Note: the PDK is modified. The flow below ran on ASAP7 with modified .lib files, in which the cells' delays, pin capacitances and power were randomly rescaled. The results are therefore not those of the original ASAP7. The other PDK files (.lef, .gds, wire RC) are unchanged.

--- src/rtl/i2s_capture.sv ---
// I2S master receiver: generates bck/ws from clk and captures one 24-bit
// left/right pair per frame, offered to the consumer through a valid/ready hold.
module i2s_capture #(
  parameter int unsigned BCK_DIV = 4
) (
  input  logic        clk,
  input  logic        rst,
  input  logic        en,
  input  logic        data_in,
  output logic        bck,
  output logic        ws,
  output logic [23:0] sample_left,
  output logic [23:0] sample_right,
  output logic        sample_valid,
  input  logic        sample_ready,
  output logic        overrun,
  input  logic        overrun_clr
);

  localparam int unsigned DivW = $clog2(BCK_DIV);
  localparam logic [DivW-1:0] DivLast = DivW'(BCK_DIV - 1);

  logic [DivW-1:0] div_q;
  logic [5:0]      slot_q;
  logic [5:0]      slot_next;
  logic [23:0]     shift_left_q;
  // The last right bit bypasses the register straight into sample_right.
  logic [22:0]     shift_right_q;
  logic [23:0]     right_next;
  logic            tc;
  logic            rise_evt;
  logic            fall_evt;
  logic            cap_left;
  logic            cap_right;
  logic            pair_done;
  logic            accept;

  always_comb begin
    tc         = en && (div_q == DivLast);
    rise_evt   = tc && !bck;
    fall_evt   = tc && bck;
    slot_next  = slot_q + 6'd1;
    cap_left   = rise_evt && (slot_q >= 6'd1) && (slot_q <= 6'd24);
    cap_right  = rise_evt && (slot_q >= 6'd33) && (slot_q <= 6'd55);
    pair_done  = rise_evt && (slot_q == 6'd56);
    right_next = {shift_right_q, data_in};
    accept     = sample_valid && sample_ready;
  end

  // Bit clock, slot counter and shift registers; en low parks everything at frame start.
  always_ff @(posedge clk) begin
    if (rst || !en) begin
      div_q         <= '0;
      bck           <= 1'b0;
      ws            <= 1'b0;
      slot_q        <= '0;
      shift_left_q  <= '0;
      shift_right_q <= '0;
    end else begin
      if (tc) begin
        div_q <= '0;
        bck   <= !bck;
      end else begin
        div_q <= div_q + DivW'(1);
      end
      if (fall_evt) begin
        slot_q <= slot_next;
        ws     <= slot_next[5];
      end
      if (cap_left) begin
        shift_left_q <= {shift_left_q[22:0], data_in};
      end
      if (cap_right) begin
        shift_right_q <= {shift_right_q[21:0], data_in};
      end
    end
  end

  // Output hold: a completed pair is only taken when the slot is free or being freed.
  always_ff @(posedge clk) begin
    if (rst) begin
      sample_left  <= '0;
      sample_right <= '0;
      sample_valid <= 1'b0;
      overrun      <= 1'b0;
    end else begin
      if (pair_done && (!sample_valid || sample_ready)) begin
        sample_left  <= shift_left_q;
        sample_right <= right_next;
        sample_valid <= 1'b1;
      end else if (accept) begin
        sample_valid <= 1'b0;
      end
      if (pair_done && sample_valid && !sample_ready) begin
        overrun <= 1'b1;
      end else if (overrun_clr) begin
        overrun <= 1'b0;
      end
    end
  end

endmodule

--- config.mk ---
export PLATFORM = asap7
export DESIGN_NAME = i2s_capture
export DESIGN_NICKNAME = d
export VERILOG_FILES = /design/src/rtl/i2s_capture.sv
export SDC_FILE = /design/constraint.sdc
export NUM_CORES = 1
export LEC_CHECK = 0
export BUFFER_PORTS_ARGS = -buffer_cell BUFx3_ASAP7_75t_R
export CORE_UTILIZATION = 50
export CORNER = WC
export DETAILED_ROUTE_END_ITERATION = 10
export GPL_ROUTABILITY_DRIVEN = 0
export GPL_TIMING_DRIVEN = 0
export PLACE_DENSITY = 0.72
export SYNTH_ARGS = -nofsm -noshare
export SYNTH_HDL_FRONTEND = slang
export SYNTH_SLANG_ARGS = --single-unit
export WC_NLDM_LIB_FILES = /design/modified/asap7sc7p5t_AO_RVT_SS_nldm_211120.lib /design/modified/asap7sc7p5t_INVBUF_RVT_SS_nldm_220122.lib /design/modified/asap7sc7p5t_OA_RVT_SS_nldm_211120.lib /design/modified/asap7sc7p5t_SIMPLE_RVT_SS_nldm_211120.lib /design/modified/asap7sc7p5t_SEQ_RVT_SS_nldm_220123.lib
--- constraint.sdc ---
# times in ps, capacitances in fF
create_clock -name clk -period 710 [get_ports clk]
set_input_delay 71 -clock clk [delete_from_list [all_inputs] [get_ports clk]]
set_output_delay 71 -clock clk [all_outputs]
set_load 5 [all_outputs]
--- asap7_excerpts/config.mk ---
# From asap7/config.mk (excerpt)
# The design's config.mk overrides what is set with ?=.
export DONT_USE_CELLS          = *x1p*_ASAP7* *xp*_ASAP7*
export DONT_USE_CELLS          += SDF* ICG*
export MIN_ROUTING_LAYER       ?= M2
export MIN_CLK_ROUTING_LAYER   ?= M4
export MAX_ROUTING_LAYER       ?= M7
--- asap7_excerpts/tech.lef ---
# From asap7/lef/asap7_tech_1x_201209.lef (excerpt)
LAYER M1
  TYPE ROUTING ;
  DIRECTION VERTICAL ;
  PITCH 0.036 ;
  WIDTH 0.018 ;
END M1
LAYER M2
  TYPE ROUTING ;
  DIRECTION HORIZONTAL ;
  WIDTH 0.018 ;
  PITCH 0.045 0.036 ;
END M2
LAYER M3
  TYPE ROUTING ;
  DIRECTION VERTICAL ;
  PITCH 0.036 ;
  WIDTH 0.018 ;
END M3
LAYER M4
  TYPE ROUTING ;
  DIRECTION HORIZONTAL ;
  PITCH 0.048 ;
  WIDTH 0.024 ;
END M4
LAYER M5
  TYPE ROUTING ;
  DIRECTION VERTICAL ;
  PITCH 0.048 ;
  WIDTH 0.024 ;
END M5
LAYER M6
  TYPE ROUTING ;
  DIRECTION HORIZONTAL ;
  PITCH 0.064 ;
  WIDTH 0.032 ;
END M6
LAYER M7
  TYPE ROUTING ;
  DIRECTION VERTICAL ;
  PITCH 0.064 ;
  WIDTH 0.032 ;
  TYPE ROUTING ;
  DIRECTION VERTICAL ;
END M7
# From asap7/lef/asap7sc7p5t_28_R_1x_220121a.lef (excerpt)
SITE asap7sc7p5t
  CLASS CORE ;
  SIZE 0.054 BY 0.270 ;
END asap7sc7p5t
--- asap7_excerpts/setRC.tcl ---
# From asap7/setRC.tcl (excerpt)
# Resistance in kohm and capacitance in fF, per um of wire. Final timing uses extracted values instead.
set_layer_rc -layer M2 -resistance 4.62311E-02 -capacitance 1.84542E-01
set_layer_rc -layer M3 -resistance 3.63251E-02 -capacitance 1.53955E-01
set_layer_rc -layer M4 -resistance 2.03083E-02 -capacitance 1.89434E-01
set_layer_rc -layer M5 -resistance 1.93005E-02 -capacitance 1.71593E-01
set_layer_rc -layer M6 -resistance 1.18619E-02 -capacitance 1.76146E-01
set_layer_rc -layer M7 -resistance 1.25311E-02 -capacitance 1.47030E-01
set_wire_rc -signal -resistance 3.23151E-02 -capacitance 1.73323E-01
set_wire_rc -clock -resistance 5.13971E-02 -capacitance 1.44549E-01
--- asap7_excerpts/modified/cells.lib ---
/* Modified .lib (not the original ASAP7 values) */
/* An excerpt, not the whole library; the values are the modified ones that the flow read. It holds,
   for a selection of cell families, the type with the most instances after synthesis of run 1. Some
   cells of the worst setup path after synthesis of run 1 are included. Delay tables are given for
   some arcs of that path, cut to the rows and columns near its slews and loads. Of an arc's
   conditions, only those that set its delay on the path are kept. The other tables are samples, cut
   to their first index points. Units and nominal conditions, the same in each file, are given once.
   Everything else is left out. */
/* /design/modified/asap7sc7p5t_AO_RVT_SS_nldm_211120.lib (modified) */
library (asap7sc7p5t_AO_RVT_SS_nldm_211120) {
  delay_model : table_lookup;
  capacitive_load_unit (1,ff);
  leakage_power_unit : "1pW";
  time_unit : "1ps";
  voltage_unit : "1V";
  input_threshold_pct_fall : 50;
  input_threshold_pct_rise : 50;
  nom_voltage : 0.63;
  output_threshold_pct_fall : 50;
  output_threshold_pct_rise : 50;
  slew_lower_threshold_pct_fall : 10;
  slew_lower_threshold_pct_rise : 10;
  slew_upper_threshold_pct_fall : 90;
  slew_upper_threshold_pct_rise : 90;
  lu_table_template (delay_template_7x7_x1) {
    variable_1 : input_net_transition;
    variable_2 : total_output_net_capacitance;
  }
  cell (AO21x1_ASAP7_75t_R) {
    area : 0.08748;
    leakage_power () {
      value : 2201.89;
    }
    pin (Y) {
      direction : output;
      function : "(A1 * A2) + (B)";
      max_capacitance : 46.08;
      timing () {
        related_pin : "A1";
        timing_sense : positive_unate;
        timing_type : combinational;
        cell_rise (delay_template_7x7_x1) {
          index_1 ("5, 10, 20");
          index_2 ("0.72, 1.44");
          values ( \
            "33.6066, 40.7579", \
            "35.3264, 42.4819", \
            "38.6526, 45.7614" \
          );
        }
      }
    }
    pin (A1) {
      direction : input;
      capacitance : 0.504216;
      rise_capacitance : 0.504216;
      fall_capacitance : 0.496919;
    }
    pin (A2) {
      direction : input;
      capacitance : 0.517687;
      rise_capacitance : 0.517454;
      fall_capacitance : 0.517687;
    }
    pin (B) {
      direction : input;
      capacitance : 0.518558;
      rise_capacitance : 0.514834;
      fall_capacitance : 0.518558;
    }
  }
}
/* /design/modified/asap7sc7p5t_INVBUF_RVT_SS_nldm_220122.lib (modified) */
library (asap7sc7p5t_INVBUF_RVT_SS_nldm_211120) {
  lu_table_template (delay_template_7x7_x1) {
    variable_1 : input_net_transition;
    variable_2 : total_output_net_capacitance;
  }
  cell (BUFx2_ASAP7_75t_R) {
    area : 0.0729;
    leakage_power () {
      value : 1716.17;
    }
    pin (Y) {
      direction : output;
      function : "A";
      max_capacitance : 92.16;
    }
    pin (A) {
      direction : input;
      capacitance : 0.704035;
      rise_capacitance : 0.704035;
      fall_capacitance : 0.703861;
    }
  }
  cell (BUFx3_ASAP7_75t_R) {
    area : 0.08748;
    pin (Y) {
      direction : output;
      function : "A";
      max_capacitance : 92.16;
      timing () {
        related_pin : "A";
        timing_sense : positive_unate;
        timing_type : combinational;
        cell_fall (delay_template_7x7_x1) {
          index_1 ("10, 20, 40, 80");
          index_2 ("5.76, 11.52");
          values ( \
            "37.5863, 48.1783", \
            "41.4782, 52.079", \
            "48.8434, 59.4398", \
            "60.6792, 71.5123" \
          );
        }
      }
    }
    pin (A) {
      direction : input;
      capacitance : 0.816913;
      rise_capacitance : 0.816842;
      fall_capacitance : 0.816913;
    }
  }
  cell (INVx1_ASAP7_75t_R) {
    area : 0.04374;
    leakage_power () {
      value : 756.659;
    }
    pin (Y) {
      direction : output;
      function : "!A";
      max_capacitance : 46.08;
      timing () {
        related_pin : "A";
        timing_sense : negative_unate;
        timing_type : combinational;
        cell_rise (delay_template_7x7_x1) {
          index_1 ("5, 10, 20");
          index_2 ("0.72, 1.44");
          values ( \
            "12.42, 18.2791", \
            "14.6319, 20.5314", \
            "19.0125, 25.036" \
          );
        }
      }
    }
    pin (A) {
      direction : input;
      capacitance : 0.561403;
      rise_capacitance : 0.561403;
      fall_capacitance : 0.560769;
    }
  }
}
/* /design/modified/asap7sc7p5t_OA_RVT_SS_nldm_211120.lib (modified) */
library (asap7sc7p5t_OA_RVT_SS_nldm_211120) {
  lu_table_template (delay_template_7x7_x1) {
    variable_1 : input_net_transition;
    variable_2 : total_output_net_capacitance;
  }
  power_lut_template (power_template_7x7_x1) {
    variable_1 : input_transition_time;
    variable_2 : total_output_net_capacitance;
  }
  cell (OA211x2_ASAP7_75t_R) {
    area : 0.11664;
    leakage_power () {
      value : 3546.66;
    }
    pin (Y) {
      direction : output;
      function : "(A1 * B * C) + (A2 * B * C)";
      max_capacitance : 92.16;
      timing () {
        related_pin : "B";
        timing_sense : positive_unate;
        timing_type : combinational;
        when : "(A1 * !A2 * C)";
        cell_rise (delay_template_7x7_x1) {
          index_1 ("10, 20, 40");
          index_2 ("1.44, 2.88");
          values ( \
            "43.8823, 50.9917", \
            "46.7626, 53.8649", \
            "52.4125, 59.4929" \
          );
        }
      }
      internal_power () {
        related_pin : "C";
        when : "(!A1 * A2 * B)";
        rise_power (power_template_7x7_x1) {
          index_1 ("5, 10, 20");
          index_2 ("1.44, 2.88");
          values ( \
            "0.0836383, 0.0858301", \
            "0.0832451, 0.0854433", \
            "0.0825526, 0.0849253" \
          );
        }
      }
    }
    pin (A1) {
      direction : input;
      capacitance : 0.63805;
      rise_capacitance : 0.634576;
      fall_capacitance : 0.63805;
    }
    pin (A2) {
      direction : input;
      capacitance : 0.678778;
      rise_capacitance : 0.678778;
      fall_capacitance : 0.678144;
    }
    pin (B) {
      direction : input;
      capacitance : 0.514568;
      rise_capacitance : 0.514568;
      fall_capacitance : 0.507508;
    }
    pin (C) {
      direction : input;
      capacitance : 0.52897;
      rise_capacitance : 0.52897;
      fall_capacitance : 0.519259;
    }
  }
}
/* /design/modified/asap7sc7p5t_SIMPLE_RVT_SS_nldm_211120.lib (modified) */
library (asap7sc7p5t_SIMPLE_RVT_SS_nldm_211120) {
  lu_table_template (delay_template_7x7_x1) {
    variable_1 : input_net_transition;
    variable_2 : total_output_net_capacitance;
  }
  power_lut_template (power_template_7x7_x1) {
    variable_1 : input_transition_time;
    variable_2 : total_output_net_capacitance;
  }
  cell (AND3x1_ASAP7_75t_R) {
    area : 0.08748;
    leakage_power () {
      value : 1206.24;
    }
    pin (Y) {
      direction : output;
      function : "(A * B * C)";
      max_capacitance : 46.08;
    }
    pin (A) {
      direction : input;
      capacitance : 0.630968;
      rise_capacitance : 0.629103;
      fall_capacitance : 0.630968;
    }
    pin (B) {
      direction : input;
      capacitance : 0.587803;
      rise_capacitance : 0.587803;
      fall_capacitance : 0.577282;
    }
    pin (C) {
      direction : input;
      capacitance : 0.586894;
      rise_capacitance : 0.586894;
      fall_capacitance : 0.57434;
    }
  }
  cell (AND5x2_ASAP7_75t_R) {
    area : 0.2916;
    pin (Y) {
      direction : output;
      function : "(A * B * C * D * E)";
      max_capacitance : 368.64;
      timing () {
        related_pin : "B";
        timing_sense : positive_unate;
        timing_type : combinational;
        cell_fall (delay_template_7x7_x1) {
          index_1 ("40, 80, 160, 320");
          index_2 ("5.76, 11.52, 23.04");
          values ( \
            "76.2373, 95.3208, 132.038", \
            "93.1315, 112.383, 149.04", \
            "116.978, 136.698, 173.713", \
            "149.555, 170.164, 207.554" \
          );
        }
      }
    }
    pin (A) {
      direction : input;
      capacitance : 1.07044;
      rise_capacitance : 1.06746;
      fall_capacitance : 1.07044;
    }
    pin (B) {
      direction : input;
      capacitance : 1.01787;
      rise_capacitance : 1.01787;
      fall_capacitance : 0.982361;
    }
    pin (C) {
      direction : input;
      capacitance : 1.04916;
      rise_capacitance : 1.04916;
      fall_capacitance : 1.01292;
    }
    pin (D) {
      direction : input;
      capacitance : 1.01428;
      rise_capacitance : 1.01428;
      fall_capacitance : 0.969634;
    }
    pin (E) {
      direction : input;
      capacitance : 0.99828;
      rise_capacitance : 0.99828;
      fall_capacitance : 0.954724;
    }
  }
  cell (NAND2x1_ASAP7_75t_R) {
    area : 0.08748;
    leakage_power () {
      value : 1040.3;
    }
    pin (Y) {
      direction : output;
      function : "(!A) + (!B)";
      max_capacitance : 46.08;
      timing () {
        related_pin : "B";
        timing_sense : negative_unate;
        timing_type : combinational;
        cell_rise (delay_template_7x7_x1) {
          index_1 ("10, 20, 40");
          index_2 ("0.72, 1.44");
          values ( \
            "17.0325, 23.0742", \
            "21.4086, 27.23", \
            "28.1887, 35.853" \
          );
        }
      }
      internal_power () {
        related_pin : "B";
        rise_power (power_template_7x7_x1) {
          index_1 ("5, 10, 20");
          index_2 ("0.72, 1.44, 2.88");
          values ( \
            "0.120771, 0.124548, 0.127296", \
            "0.11581, 0.12054, 0.123816", \
            "0.111959, 0.11451, 0.119286" \
          );
        }
      }
    }
    pin (A) {
      direction : input;
      capacitance : 1.10063;
      rise_capacitance : 1.10063;
      fall_capacitance : 1.06198;
    }
    pin (B) {
      direction : input;
      capacitance : 1.10009;
      rise_capacitance : 1.09998;
      fall_capacitance : 1.10009;
    }
  }
  cell (NOR2x1_ASAP7_75t_R) {
    area : 0.08748;
    leakage_power () {
      value : 2218.15;
    }
    pin (Y) {
      direction : output;
      function : "(!A * !B)";
      max_capacitance : 46.08;
      timing () {
        related_pin : "A";
        timing_sense : negative_unate;
        timing_type : combinational;
        cell_rise (delay_template_7x7_x1) {
          index_1 ("5, 10");
          index_2 ("0.72, 1.44");
          values ( \
            "25.6582, 34.2144", \
            "28.6613, 37.281" \
          );
        }
      }
    }
    pin (A) {
      direction : input;
      capacitance : 1.03423;
      rise_capacitance : 1.0044;
      fall_capacitance : 1.03423;
    }
    pin (B) {
      direction : input;
      capacitance : 1.05122;
      rise_capacitance : 1.05122;
      fall_capacitance : 1.04932;
    }
  }
  cell (OR3x1_ASAP7_75t_R) {
    area : 0.08748;
    leakage_power () {
      value : 961.392;
    }
    pin (Y) {
      direction : output;
      function : "(A) + (B) + (C)";
      max_capacitance : 46.08;
    }
    pin (A) {
      direction : input;
      capacitance : 0.631556;
      rise_capacitance : 0.631556;
      fall_capacitance : 0.630705;
    }
    pin (B) {
      direction : input;
      capacitance : 0.587538;
      rise_capacitance : 0.579955;
      fall_capacitance : 0.587538;
    }
    pin (C) {
      direction : input;
      capacitance : 0.588138;
      rise_capacitance : 0.577863;
      fall_capacitance : 0.588138;
    }
  }
  cell (OR5x1_ASAP7_75t_R) {
    area : 0.11664;
    pin (Y) {
      direction : output;
      function : "(A) + (B) + (C) + (D) + (E)";
      max_capacitance : 46.08;
      timing () {
        related_pin : "D";
        timing_sense : positive_unate;
        timing_type : combinational;
        cell_fall (delay_template_7x7_x1) {
          index_1 ("10, 20, 40, 80");
          index_2 ("0.72, 1.44, 2.88");
          values ( \
            "93.9916, 103.417, 118.285", \
            "96.5865, 106.01, 120.892", \
            "100.964, 110.38, 125.252", \
            "108.507, 117.93, 132.756" \
          );
        }
      }
    }
    pin (A) {
      direction : input;
      capacitance : 0.555517;
      rise_capacitance : 0.555517;
      fall_capacitance : 0.553122;
    }
    pin (B) {
      direction : input;
      capacitance : 0.49995;
      rise_capacitance : 0.492778;
      fall_capacitance : 0.49995;
    }
    pin (C) {
      direction : input;
      capacitance : 0.498173;
      rise_capacitance : 0.488837;
      fall_capacitance : 0.498173;
    }
    pin (D) {
      direction : input;
      capacitance : 0.499645;
      rise_capacitance : 0.488649;
      fall_capacitance : 0.499645;
    }
    pin (E) {
      direction : input;
      capacitance : 0.54242;
      rise_capacitance : 0.530287;
      fall_capacitance : 0.54242;
    }
  }
  cell (XOR2x2_ASAP7_75t_R) {
    area : 0.16038;
    leakage_power () {
      value : 2567.39;
    }
    pin (Y) {
      direction : output;
      function : "(A * !B) + (!A * B)";
      max_capacitance : 92.16;
      timing () {
        related_pin : "A";
        timing_sense : positive_unate;
        timing_type : combinational;
        when : "!B";
        cell_rise (delay_template_7x7_x1) {
          index_1 ("5, 10, 20");
          index_2 ("1.44, 2.88");
          values ( \
            "30.7768, 36.4654", \
            "32.1338, 37.8103", \
            "34.4716, 40.1479" \
          );
        }
      }
    }
    pin (A) {
      direction : input;
      capacitance : 1.21157;
      rise_capacitance : 1.12042;
      fall_capacitance : 1.21157;
    }
    pin (B) {
      direction : input;
      capacitance : 1.28865;
      rise_capacitance : 1.28865;
      fall_capacitance : 1.27721;
    }
  }
}
/* /design/modified/asap7sc7p5t_SEQ_RVT_SS_nldm_220123.lib (modified) */
library (asap7sc7p5t_SEQ_RVT_SS_nldm_220123) {
  lu_table_template (delay_template_7x7) {
    variable_1 : input_net_transition;
    variable_2 : total_output_net_capacitance;
  }
  power_lut_template (passive_power_template_7x1) {
    variable_1 : input_transition_time;
  }
  cell (DFFHQNx1_ASAP7_75t_R) {
    area : 0.2916;
    leakage_power () {
      value : 3305.65;
    }
    pin (QN) {
      direction : output;
      function : "IQN";
      max_capacitance : 46.08;
      timing () {
        related_pin : "CLK";
        timing_sense : non_unate;
        timing_type : rising_edge;
        cell_fall (delay_template_7x7) {
          index_1 ("5, 10");
          index_2 ("1.44, 2.88, 5.76, 11.52");
          values ( \
            "106.607, 124.655, 150.929, 193.984", \
            "109.103, 127.169, 153.45, 196.498" \
          );
        }
      }
    }
    pin (CLK) {
      direction : input;
      capacitance : 0.531499;
      rise_capacitance : 0.531415;
      fall_capacitance : 0.531499;
      internal_power () {
        when : "(!D * !QN)";
        fall_power (passive_power_template_7x1) {
          index_1 ("5, 10, 20");
          values ( \
            "0.392633, 0.390803, 0.387239" \
          );
        }
      }
    }
    pin (D) {
      direction : input;
      capacitance : 0.624424;
      rise_capacitance : 0.624424;
      fall_capacitance : 0.617202;
    }
    ff (IQN,IQNN) {
      clocked_on : "CLK";
      next_state : "!D";
    }
  }
}
(results with the modified .lib)
Word level (Yosys, flattened, before mapping)
Index checks and enable logic that the tools add are counted.

Register bits: 107. Output and inout bits: 52. Logic and storage cells: 43.

Add/subtract/negate cells: 2. Magnitude comparators: 4. Eq/ne operators: 2. Mux-type cells: 4. Reduce and logical (&&, ||, !) cells: 21.

Operators with widths (number): logical AND 1 bit (12); adder 6 x 1 -> 6 bit, second input constant (1); == test 6 bit, second input constant (1); >= comparator 6 x 1 -> 1 bit, second input constant (1); >= comparator 6 bit, second input constant (1); less-or-equal comparator 6 x 5 -> 1 bit, second input constant (1); less-or-equal comparator 6 bit, second input constant (1); zero test 1 bit (4); 2-to-1 mux 1 bit (4); nonzero test 2 bit (2); adder 2 x 1 -> 2 bit, second input constant (1); == test 2 bit, second input constant (1); logical OR 1 bit (2); OR reduction 2 bit (1).

Longest topological paths before layout
Gate-level depths: netlist of run 1.

Depth in word-level cells: 7. Gate-level depth with buffers: 6. Mapped depth without buffers: 4.

Worst setup path after synthesis of run 1
No wires, ideal clock.

Kind: reg-to-reg. Start point: register slot_q[1]. End point: register shift_right_q[10]. Arrival time: 516.0 ps. Slack: 153.0 ps. Cell stages (with the launch flop): 7. Buffers on the path: 2. Period minus slack after synthesis: 557.0 ps. Cells stage by stage: DFFHQNx1 -> AND5x2 -> OR5x1 -> BUFx3 -> BUFx6f -> NAND2x1 -> OA211x2.

Cells in the longest elaborated chain, start to end: 3.

Ends and longest elaborated chain: start: declaration (line 24) `logic [5:0] slot_q;`; start signal: assignment (line 67) `slot_q <= slot_next;`; >= comparator 6 bit (line 44) `cap_right = rise_evt && (slot_q >= 6'd33) && (slot_q <= 6'd55);`; logical AND 1 bit (line 44); logical AND 1 bit (*) (line 44); end signal: assignment (line 74) `shift_right_q <= {shift_right_q[21:0], data_in};`; end: declaration (line 28) `logic [22:0] shift_right_q;`.

Mark *: on every way between the ends. The rest lies on a longest branch, timed or not. A chain may end at the register's enable or synchronous reset.

Worst setup path in the final report of run 1
Start point: register slot_q[1]. End point: register shift_left_q[17].

Cells in the longest elaborated chain, start to end: 3.

Ends and longest elaborated chain: >= comparator 6 x 1 -> 1 bit (line 43) `cap_left = rise_evt && (slot_q >= 6'd1) && (slot_q <= 6'd24);`; logical AND 1 bit (line 43); logical AND 1 bit (*) (line 43); end signal: assignment (line 71) `shift_left_q <= {shift_left_q[22:0], data_in};`; end: declaration (line 26) `logic [23:0] shift_left_q;`.

Marks and branches as above.

Cells and area after synthesis of run 1, for the excerpt's cell types
Instances and area: DFFHQNx1 (number 106, total area 30.910 um^2); INVx1 (number 101, total area 4.418 um^2); OA211x2 (number 95, total area 11.081 um^2); NAND2x1 (number 74, total area 6.474 um^2); AO21x1 (number 24, total area 2.100 um^2); BUFx2 (number 14, total area 1.021 um^2); AND3x1 (number 6, total area 0.525 um^2); BUFx3 (number 5, total area 0.437 um^2); XOR2x2 (number 4, total area 0.642 um^2); OR3x1 (number 4, total area 0.350 um^2); OR5x1 (number 2, total area 0.233 um^2); NOR2x1 (number 2, total area 0.175 um^2); AND5x2 (number 1, total area 0.292 um^2); other types (15) (number 33, total area 4.782 um^2); all cells (number 471, total area 63.438 um^2).

Cell delays on the worst setup path before layout of run 1
No wires, ideal clock.

Kind: reg-to-reg. Clock arrival at the launching flip-flop: 0.0 ps.

Arc by arc: DFFHQNx1 (arc CLK -> QN, edge in and out rise -> fall, slew at the input 0.0 ps, load capacitance 5.52 fF, cell delay 146.2 ps); AND5x2 (arc B -> Y, edge in and out fall -> fall, slew at the input 109.5 ps, load capacitance 2.96 fF, cell delay 92.5 ps); OR5x1 (arc D -> Y, edge in and out fall -> fall, slew at the input 32.9 ps, load capacitance 0.82 fF, cell delay 100.7 ps); BUFx3 (arc A -> Y, edge in and out fall -> fall, slew at the input 37.6 ps, load capacitance 11.34 fF, cell delay 58.2 ps); BUFx6f (arc A -> Y, edge in and out fall -> fall, slew at the input 47.0 ps, load capacitance 11.00 fF, cell delay 48.8 ps); NAND2x1 (arc B -> Y, edge in and out fall -> rise, slew at the input 27.9 ps, load capacitance 0.51 fF, cell delay 22.2 ps); OA211x2 (arc B -> Y, edge in and out rise -> rise, slew at the input 36.4 ps, load capacitance 0.62 fF, cell delay 47.4 ps).

Arrival time: 516.0 ps. Required time: 669.0 ps. Slack: 153.0 ps.

(results with the modified .lib)
==> reports/qor.csv, run 1 <==
metric;value;unit
synth top area cells;DFFHQNx1 (49%), OA211x2 (17%), NAND2x1 (10%);
vias in the first global route;3863;
Vias;3960;
minimum clock period after layout;602;ps
sequential cell area;30.9;um^2
max-slew violations;0;
pre-CTS setup slack;124;ps
cts bufs inserted;9;
post-route cell area;72.3;um^2
DRT Pass-1 Iters;4;
CP endpoint kind;register;
DRC;0;
final net count;550;
YS warnings;1;
Setup WS post-layout;108;ps
outcome;finished, final reports clean;
die width;13.3;um
Layout area overhead;14.0;%
crit start category;register;
CP max FO;10;
multi-input logic area;24.3;um^2
worst skew pair latency;109;ps
count of final hold-check violations;0;
clock tree sinks;106;
standard-cell rows;41;
Tot GR Track Use;7.30;%
post-synthesis net count;477;
clk buf depth;2;
register area share after synthesis;48.7;%
postcts setup bufs;0;
Leakage;1.27;uW
total I/O pin count;58;
first-pass GRT wire length;1720;um
most common cell after layout, fill and taps aside;DFFHQNx1;
Seq cells post-synth;106;
dpl cell area;70.8;um^2
fill count;693;
core area;124;um^2
Tightest Pin Transition;164;ps
Avg Inst Size Synth;0.135;um^2
clock root buffer;BUFx4;
initial DRC count;114;
Slew headroom;48.9;%
largest net degree at the start of global routing;15;
commonest non-fill, non-tap cells in the layout;DFFHQNx1 (106), INVx1 (105), OA211x2 (95);
area share of the largest cell type after synthesis;48.7;%
post-DR wirelength/cell;1.62;um
vias per cell;6.30;
Sum Neg Setup Slack;0;ps
Fmax achieved;1660;MHz
GRT overflow;0;
Post-Syn Area;63.4;um^2
die footprint;176;um^2
CTS tree;done;
pwr dens;2630;nW/um^2
I/O Buffers;57;
library cells used by synthesis;28;
aggregate routed wire length;1020;um
VDD IR-drop max;1.60;mV
Worst Skew;8.85;ps
RSZ-0062 raised after global routing;false;
# setup viols final;0;
diode count;0;
Reg clk slew, reported paths;49;ps
WS Path Type;reg2reg;
fin crit share;84.7;%
share of post-route cells with drive strength above 1;39.5;%
largest area contributor in the netlist;DFFHQNx1;
hold crit path type;in2reg;
Worst Path Required;790;ps
Initial Util;51.0;%
hpwl dp;733;um
Post-Syn Instances;471;
critical path arrival;682;ps
Max Cap Viol;0;
die height;13.3;um
H-tree depth;3;
Pwr Total;190;uW
antenna-violating nets left;0;
-- cell usage after synthesis (all sizes together) --
| cell | count |
|---|---|
| OR2 | 4 |
| OR3 | 4 |
| OAI22 | 1 |
| AO21 | 24 |
| AND5 | 1 |
| NOR3 | 1 |
| OR5 | 3 |
| AOI21 | 2 |
| AND3 | 6 |
| NAND2 | 75 |
| NOR2 | 2 |
| DFFHQN | 106 |
| AND2 | 5 |
| XOR2 | 4 |
| BUF | 32 |
| INV | 101 |
| NAND3 | 1 |
| OAI21 | 2 |
| OR4 | 2 |
| OA211 | 95 |
-- state kept, by name, indices dropped and copies added, names as in the netlist --
signal / flops
overrun: 1
shift_left_q: 24
sample_left: 24
div_q: 2
shift_right_q: 23
sample_valid: 1
slot_q: 5
ws: 1
bck: 1
sample_right: 24
-- final timing paths --
path	startpoint	end	slack, ps	depth (start not counted)
hold reg to reg	shift_left_q[23]	sample_left[23]	144	2
setup reg to reg	slot_q[1]	shift_left_q[17]	108	5
setup / recovery	slot_q[1]	shift_left_q[17]	108	5
hold / removal	sample_ready	sample_valid	10	3
-- logic make-up after synthesis --
family	count (synthesis)	synth area share, %
buffers and inverters	133	12.9
AND/OR/NAND/NOR	104	15.6
AO/OA/AOI/OAI	124	21.7
flip-flops	106	48.7
XOR/XNOR	4	1.01
-- worst max-delay path, cell delays in order (launching register included) --
cell	delay, ps
DFFHQNx1	175
AND5x2	110
NOR3x2	86
NAND2x2	81
BUFx3	65
OA211x2	52
-- timing repair --
action                     4_1_cts  5_1_grt
gates resized for setup          0        0
setup endpoints to repair        0        0
hold endpoints to repair         4        3
hold buffers                     4        1
-- power by group --
| part | internal [uW] | total, uW | switching, uW |
|---|---|---|---|
| registers | 120 | 120 | 0.158 |
| clock network | 18.3 | 64.1 | 45.8 |
| logic | 1.57 | 5.72 | 3.17 |
| total | 140 | 190 | 49.1 |
-- stage by stage --
| stage | utilization, % | instances | hold slack (ps) |
|---|---|---|---|
| CTS | 58.1 | 628 | 2.84 |
| global placement | 57.0 | 610 | 87.9 |
| detailed placement | 57.0 | 610 | 89.2 |
| floorplan | - | 471 | 60.4 |
| global route | 58.2 | 629 | 5.22 |
| finish | 58.2 | 629 | 10.2 |
-- per-layer routing --
layer / vias to the layer above / track usage, % / routed length [um]
M2: 2084 / 17.1 / 460
M5: 0 / 2.54 / 29
M7: - / 0 / 0
M4: 39 / 2.32 / 63
M6: 0 / 0 / 0
M1: 1674 / - / -
M3: 163 / 14.0 / 468
-- area by class of cell --
class	instances	area share (%)
sequential	106	42.7
multi-input combinational	232	33.6
timing repair buffer	62	7.40
inverter	101	6.11
buffer	32	5.24
tap	82	3.31
clock buffer	9	1.27
clock inverter	5	0.323
No activity file was read; power rests on OpenSTA's default activity.
==> run 2, diff against run 1 <==
--- a/config.mk
+++ b/config.mk
@@ -11,7 +11,7 @@
 export DETAILED_ROUTE_END_ITERATION = 10
 export GPL_ROUTABILITY_DRIVEN = 0
 export GPL_TIMING_DRIVEN = 0
-export PLACE_DENSITY = 0.72
+export PLACE_DENSITY = 0.74
 export SYNTH_ARGS = -nofsm -noshare
 export SYNTH_HDL_FRONTEND = slang
 export SYNTH_SLANG_ARGS = --single-unit
==> constraint.sdc (replaced) <==
# times in ps, capacitances in fF
create_clock -name clk -period 539 [get_ports clk]
set_input_delay 53.9 -clock clk [delete_from_list [all_inputs] [get_ports clk]]
set_output_delay 53.9 -clock clk [all_outputs]
set_load 5 [all_outputs]
(results with the modified .lib)
==> reports/qor.csv, run 2 (synthesized netlist as in run 1, its figures left out) <==
metric;value;unit
outcome;complete, but fails checks;
violated checks;setup timing;
initial DRC count;105;
# setup viols final;88;
post-DR wirelength/cell;1.58;um
Reg clk slew, reported paths;53;ps
RR Startpoint;slot_q[1];
Worst Skew;9.58;ps
worst skew pair latency;111;ps
sequential share of power;61.2;%
pre-CTS setup slack;-24.9;ps
DRC;0;
hpwl dp;709;um
R2R Setup Slk;-14;ps
Tightest Pin Transition;143;ps
Largest stage delay, worst path;146;ps
Initial Util;51.0;%
GRT overflow;0;
final net count;579;
max-slew violations;0;
clk buf depth;2;
top flop regs;sample_left (24), sample_right (24), shift_left_q (24);
count of final hold-check violations;0;
Slew headroom;55.2;%
vias per cell;6.30;
Leakage;1.40;uW
die width;13.3;um
antenna-violating nets left;0;
Clock Power Share;35.8;%
Psw;71.1;uW
hold_sp;data_in;
crit start category;register;
critical path startpoint;slot_q[1];
Setup WS post-layout;-14.0;ps
die footprint;176;um^2
core area;124;um^2
DRT Pass-1 Iters;2;
fin crit share;103;%
hold crit path type;in2reg;
cts bufs inserted;9;
WS Path Type;reg2reg;
VDD IR-drop max;2.34;mV
most common cell after layout, fill and taps aside;DFFHQNx1;
clock tree sinks;106;
clock root buffer;BUFx4;
crit path cell chain;BUFx3, NAND3x1, OR5x1, BUFx8, BUFx12f, NAND2x1, OA211x2;
commonest non-fill, non-tap cells in the layout;DFFHQNx1 (106), INVx1 (101), OA211x2 (95);
die height;13.3;um
pwr dens;3370;nW/um^2
minimum clock period after layout;553;ps
aggregate routed wire length;1050;um
H-tree depth;3;
standard-cell rows;41;
Sw Share;27.4;%
Internal Pwr Total;187;uW
CTS tree;done;
Vias;4161;
slowest CP cell;DFFHQNx1;
critical path arrival;635;ps
Tot GR Track Use;7.35;%
RSZ-0062 raised after global routing;true;
vias in the first global route;3853;
largest net degree at the start of global routing;17;
Fmax achieved;1810;MHz
CP max FO;10;
first-pass GRT wire length;1730;um
Worst Path Required;620;ps
Layout area overhead;21.4;%
I/O Buffers;57;
Max Cap Viol;0;
share of post-route cells with drive strength above 1;45.2;%
Pwr Total;259;uW
CP endpoint kind;register;
total I/O pin count;58;
combinational group share of total power;3.1;%
diode count;0;
## run 2: cell count changes in the layout (fill, tap and decap cells not counted), sizes merged
cell  change
BUF      +29
INV       +2
## run 2: through the flow
step,area [um^2],setup TNS [ps],utilization [%],instances,hold slack (ps)
6_report,77.0,-631,62.0,660,16.7
5_1_grt,77.0,-1824,62.0,660,9.08
4_1_cts,75.3,-260,60.6,652,11.8
3_5_place_dp,71.4,-1635,57.4,610,71.6
3_3_place_gp,71.4,-1555,57.4,610,71.5
2_1_floorplan,64.0,-80.6,-,471,43.3
## run 2: power groups by stage
stage,Combinational [uW],Sequential (uW),Clock [uW]
4_1_cts,7.70,159,94.6
3_5_place_dp,6.67,166,0
3_3_place_gp,6.62,166,0
2_1_floorplan,4.71,166,0
5_1_grt,8.26,159,99.6
6_report,7.93,159,92.8
## run 2: critical path: cells and delay by family (launching register included)
kind / cells / cell delay (ps)
compound gates: 1 / 49
buf+inv: 3 / 160
flops: 1 / 146
simple gates: 3 / 164
## run 2: area by class of cell
| cell class | instances | area [um^2] |
|---|---|---|
| repair buffers | 91 | 7.79 |
| inverters | 101 | 4.42 |
| plain buffers | 32 | 5.13 |
| clock inverters | 7 | 0.525 |
| flip-flops and latches | 106 | 30.9 |
| fillers | 639 | 47.3 |
| well taps | 82 | 2.39 |
| multi-input cells | 232 | 25.0 |
| clock buffers | 9 | 0.919 |
## run 2: repair_timing
item,CTS,global route
endpoints found under the hold margin,7,0
setup buffers,16,9
endpoints found under the setup margin,88,97
hold buffers,8,0
cloned,2,0
pin swaps,10,15
gates resized for setup,13,16
## run 2: worst paths after layout
path / endpoint / cells past startpoint
worst max-delay path: sample_right[1] / 7
worst min-delay path: shift_left_q[0] / 3
worst max register to register: sample_right[1] / 7
worst min register to register: sample_left[23] / 2
## run 2: routing by layer
| metal | GRT usage [%] | vias to the layer above | routed length, um | share of wire [%] |
|---|---|---|---|---|
| M2 | 17.5 | 2182 | 454 | 43 |
| M1 | - | 1734 | - | - |
| M5 | 2.12 | 0 | 25 | 2.4 |
| M7 | 0 | - | 0 | 0 |
| M4 | 2.59 | 36 | 80 | 7.7 |
| M3 | 13.9 | 209 | 484 | 46 |
| M6 | 0 | 0 | 0 | 0 |
==> run 3, diff against run 2 <==
--- a/config.mk
+++ b/config.mk
@@ -5,13 +5,14 @@
 export SDC_FILE = /design/constraint.sdc
 export NUM_CORES = 1
 export LEC_CHECK = 0
-export BUFFER_PORTS_ARGS = -buffer_cell BUFx3_ASAP7_75t_R
 export CORE_UTILIZATION = 50
 export CORNER = WC
+export CTS_CLUSTER_SIZE = 10
 export DETAILED_ROUTE_END_ITERATION = 10
+export DONT_BUFFER_PORTS = 1
 export GPL_ROUTABILITY_DRIVEN = 0
 export GPL_TIMING_DRIVEN = 0
-export PLACE_DENSITY = 0.74
+export PLACE_DENSITY = 0.7
 export SYNTH_ARGS = -nofsm -noshare
 export SYNTH_HDL_FRONTEND = slang
 export SYNTH_SLANG_ARGS = --single-unit
(results with the modified .lib)
==> reports/qor.csv, run 3 (synthesized netlist as in run 1, its figures left out) <==
metric;value;unit
outcome;complete, but fails checks;
violated checks;setup timing;
I/O Buffers;0;
Final Util;59.7;%
total I/O pin count;58;
WS Path Type;reg2reg;
core area;124;um^2
post-DR wirelength/cell;1.80;um
vias in the first global route;3851;
die footprint;176;um^2
die width;13.3;um
Vias;4040;
Internal Pwr Total;186;uW
clk buf depth;2;
Fmax achieved;1770;MHz
RR Startpoint;slot_q[4];
slowest CP cell;DFFHQNx1;
fill count;623;
hold crit path type;in2reg;
aggregate routed wire length;1100;um
commonest non-fill, non-tap cells in the layout;DFFHQNx1 (106), INVx1 (101), OA211x2 (95);
crit start category;register;
H-tree depth;3;
CTS tree;done;
vias per cell;6.60;
Layout area overhead;17.0;%
RSZ-0062 raised after global routing;true;
clock root buffer;BUFx4;
dpl cell area;66.4;um^2
pwr dens;3490;nW/um^2
GRT overflow;0;
worst skew pair latency;112;ps
max-slew violations;0;
top flop regs;sample_left (24), sample_right (24), shift_left_q (24);
crit path cell chain;NOR2x1, OR5x1, BUFx5, BUFx6f, NAND2x1, OA211x2;
Psw;71.3;uW
clock tree sinks;106;
Setup WS post-layout;-27.5;ps
final net count;531;
largest net degree at the start of global routing;17;
Worst Skew;9.15;ps
Inst Count DP;553;
post-route cell area;74.2;um^2
die height;13.3;um
Worst Path Required;623;ps
cts bufs inserted;9;
hpwl dp;719;um
antenna-violating nets left;0;
Tightest Pin Transition;152;ps
sequential share of power;61.2;%
combinational group share of total power;2.8;%
count of final hold-check violations;0;
# setup viols final;95;
Max Cap Viol;0;
Sw Share;27.5;%
critical path startpoint;slot_q[4];
Reg clk slew, reported paths;51;ps
Sum Neg Setup Slack;-1831;ps
Slew headroom;52.6;%
CP endpoint kind;register;
Clock Power Share;36.0;%
fin crit share;105;%
standard-cell rows;41;
Final Non-Filler Cells;612;
diode count;0;
most common cell after layout, fill and taps aside;DFFHQNx1;
DRT Pass-1 Iters;3;
minimum clock period after layout;567;ps
CP max FO;8;
Largest stage delay, worst path;161;ps
critical path arrival;651;ps
DRC;0;
Tot GR Track Use;7.69;%
Initial Util;51.0;%
hold_sp;en;
share of post-route cells with drive strength above 1;41.3;%
VDD IR-drop max;2.63;mV
first-pass GRT wire length;1770;um
initial DRC count;120;
Leakage;1.31;uW
run 3: changes by cell type in the layout (fill, tap and decap cells not counted):
cell / delta
BUFx12f: +3
BUFx2: -2
BUFx3: -59
BUFx4f: +1
BUFx6f: +9
INVx2: +1
INVx3: -1
INVx4: -1
INVx5: +1
NAND2x1: -6
NAND2x2: +6
OR2x4: +1
OR2x6: -1
run 3: worst max-delay path, delay by kind of cell (launching register included):
family	cells	cell delay (ps)
flops	1	161
buf+inv	2	109
compound gates	1	48
simple gates	3	219
run 3: worst paths after layout:
| kind | endpoint | slack, ps | cells after the start |
|---|---|---|---|
| min reg2reg | sample_left[23] | 144 | 2 |
| max reg2reg | shift_right_q[14] | -28 | 6 |
| min | shift_right_q[2] | 10 | 2 |
| max | shift_right_q[14] | -28 | 6 |
run 3: layer usage:
layer | track usage [%] | part of all wire, % | wire length [um] | vias up
M1 | - | - | - | 1638
M3 | 14.3 | 46 | 502 | 197
M5 | 3.05 | 3.5 | 39 | 0
M2 | 17.8 | 43 | 472 | 2168
M4 | 2.86 | 7.9 | 87 | 37
M7 | 0 | 0 | 0 | -
M6 | 0 | 0 | 0 | 0
run 3: through the flow:
step / power, uW / hold WS, ps / setup slack [ps]
2_1_floorplan: 170 / 43.3 / -4.90
3_3_place_gp: 171 / 44.0 / -35.8
3_5_place_dp: 171 / 44.3 / -37.2
4_1_cts: 260 / 5.08 / -21.4
5_1_grt: 267 / 2.06 / -42.6
6_report: 259 / 9.63 / -27.5
run 3: what timing repair did:
action / CTS / global route
endpoints found under the setup margin: 92 / 95
cloned: 5 / 3
hold buffers: 14 / 0
resized for setup: 39 / 22
endpoints found under the hold margin: 7 / 0
pin swaps: 27 / 22
setup buffers: 15 / 6
run 3: area by class of cell:
type                            count  area [um^2]  share of cell area (%)
Tap cell                           82         2.39                    3.22
Clock inverter                      7        0.525                   0.707
Sequential cell                   106         30.9                    41.6
Multi-Input combinational cell    232         25.3                    34.0
Buffer                             32         5.19                    6.99
Inverter                          101         4.42                    5.95
Clock buffer                        9        0.919                    1.24
Timing Repair Buffer               43         4.64                    6.25
run 3: power groups by stage:
| stage | Clock [uW] | Sequential [uW] | Combinational [uW] |
|---|---|---|---|
| after floorplan | 0 | 166 | 4.71 |
| after global placement | 0 | 166 | 5.46 |
| after detailed placement | 0 | 166 | 5.49 |
| after CTS | 94.8 | 159 | 7.05 |
| after global routing | 101 | 159 | 7.46 |
| final | 93.3 | 159 | 7.17 |
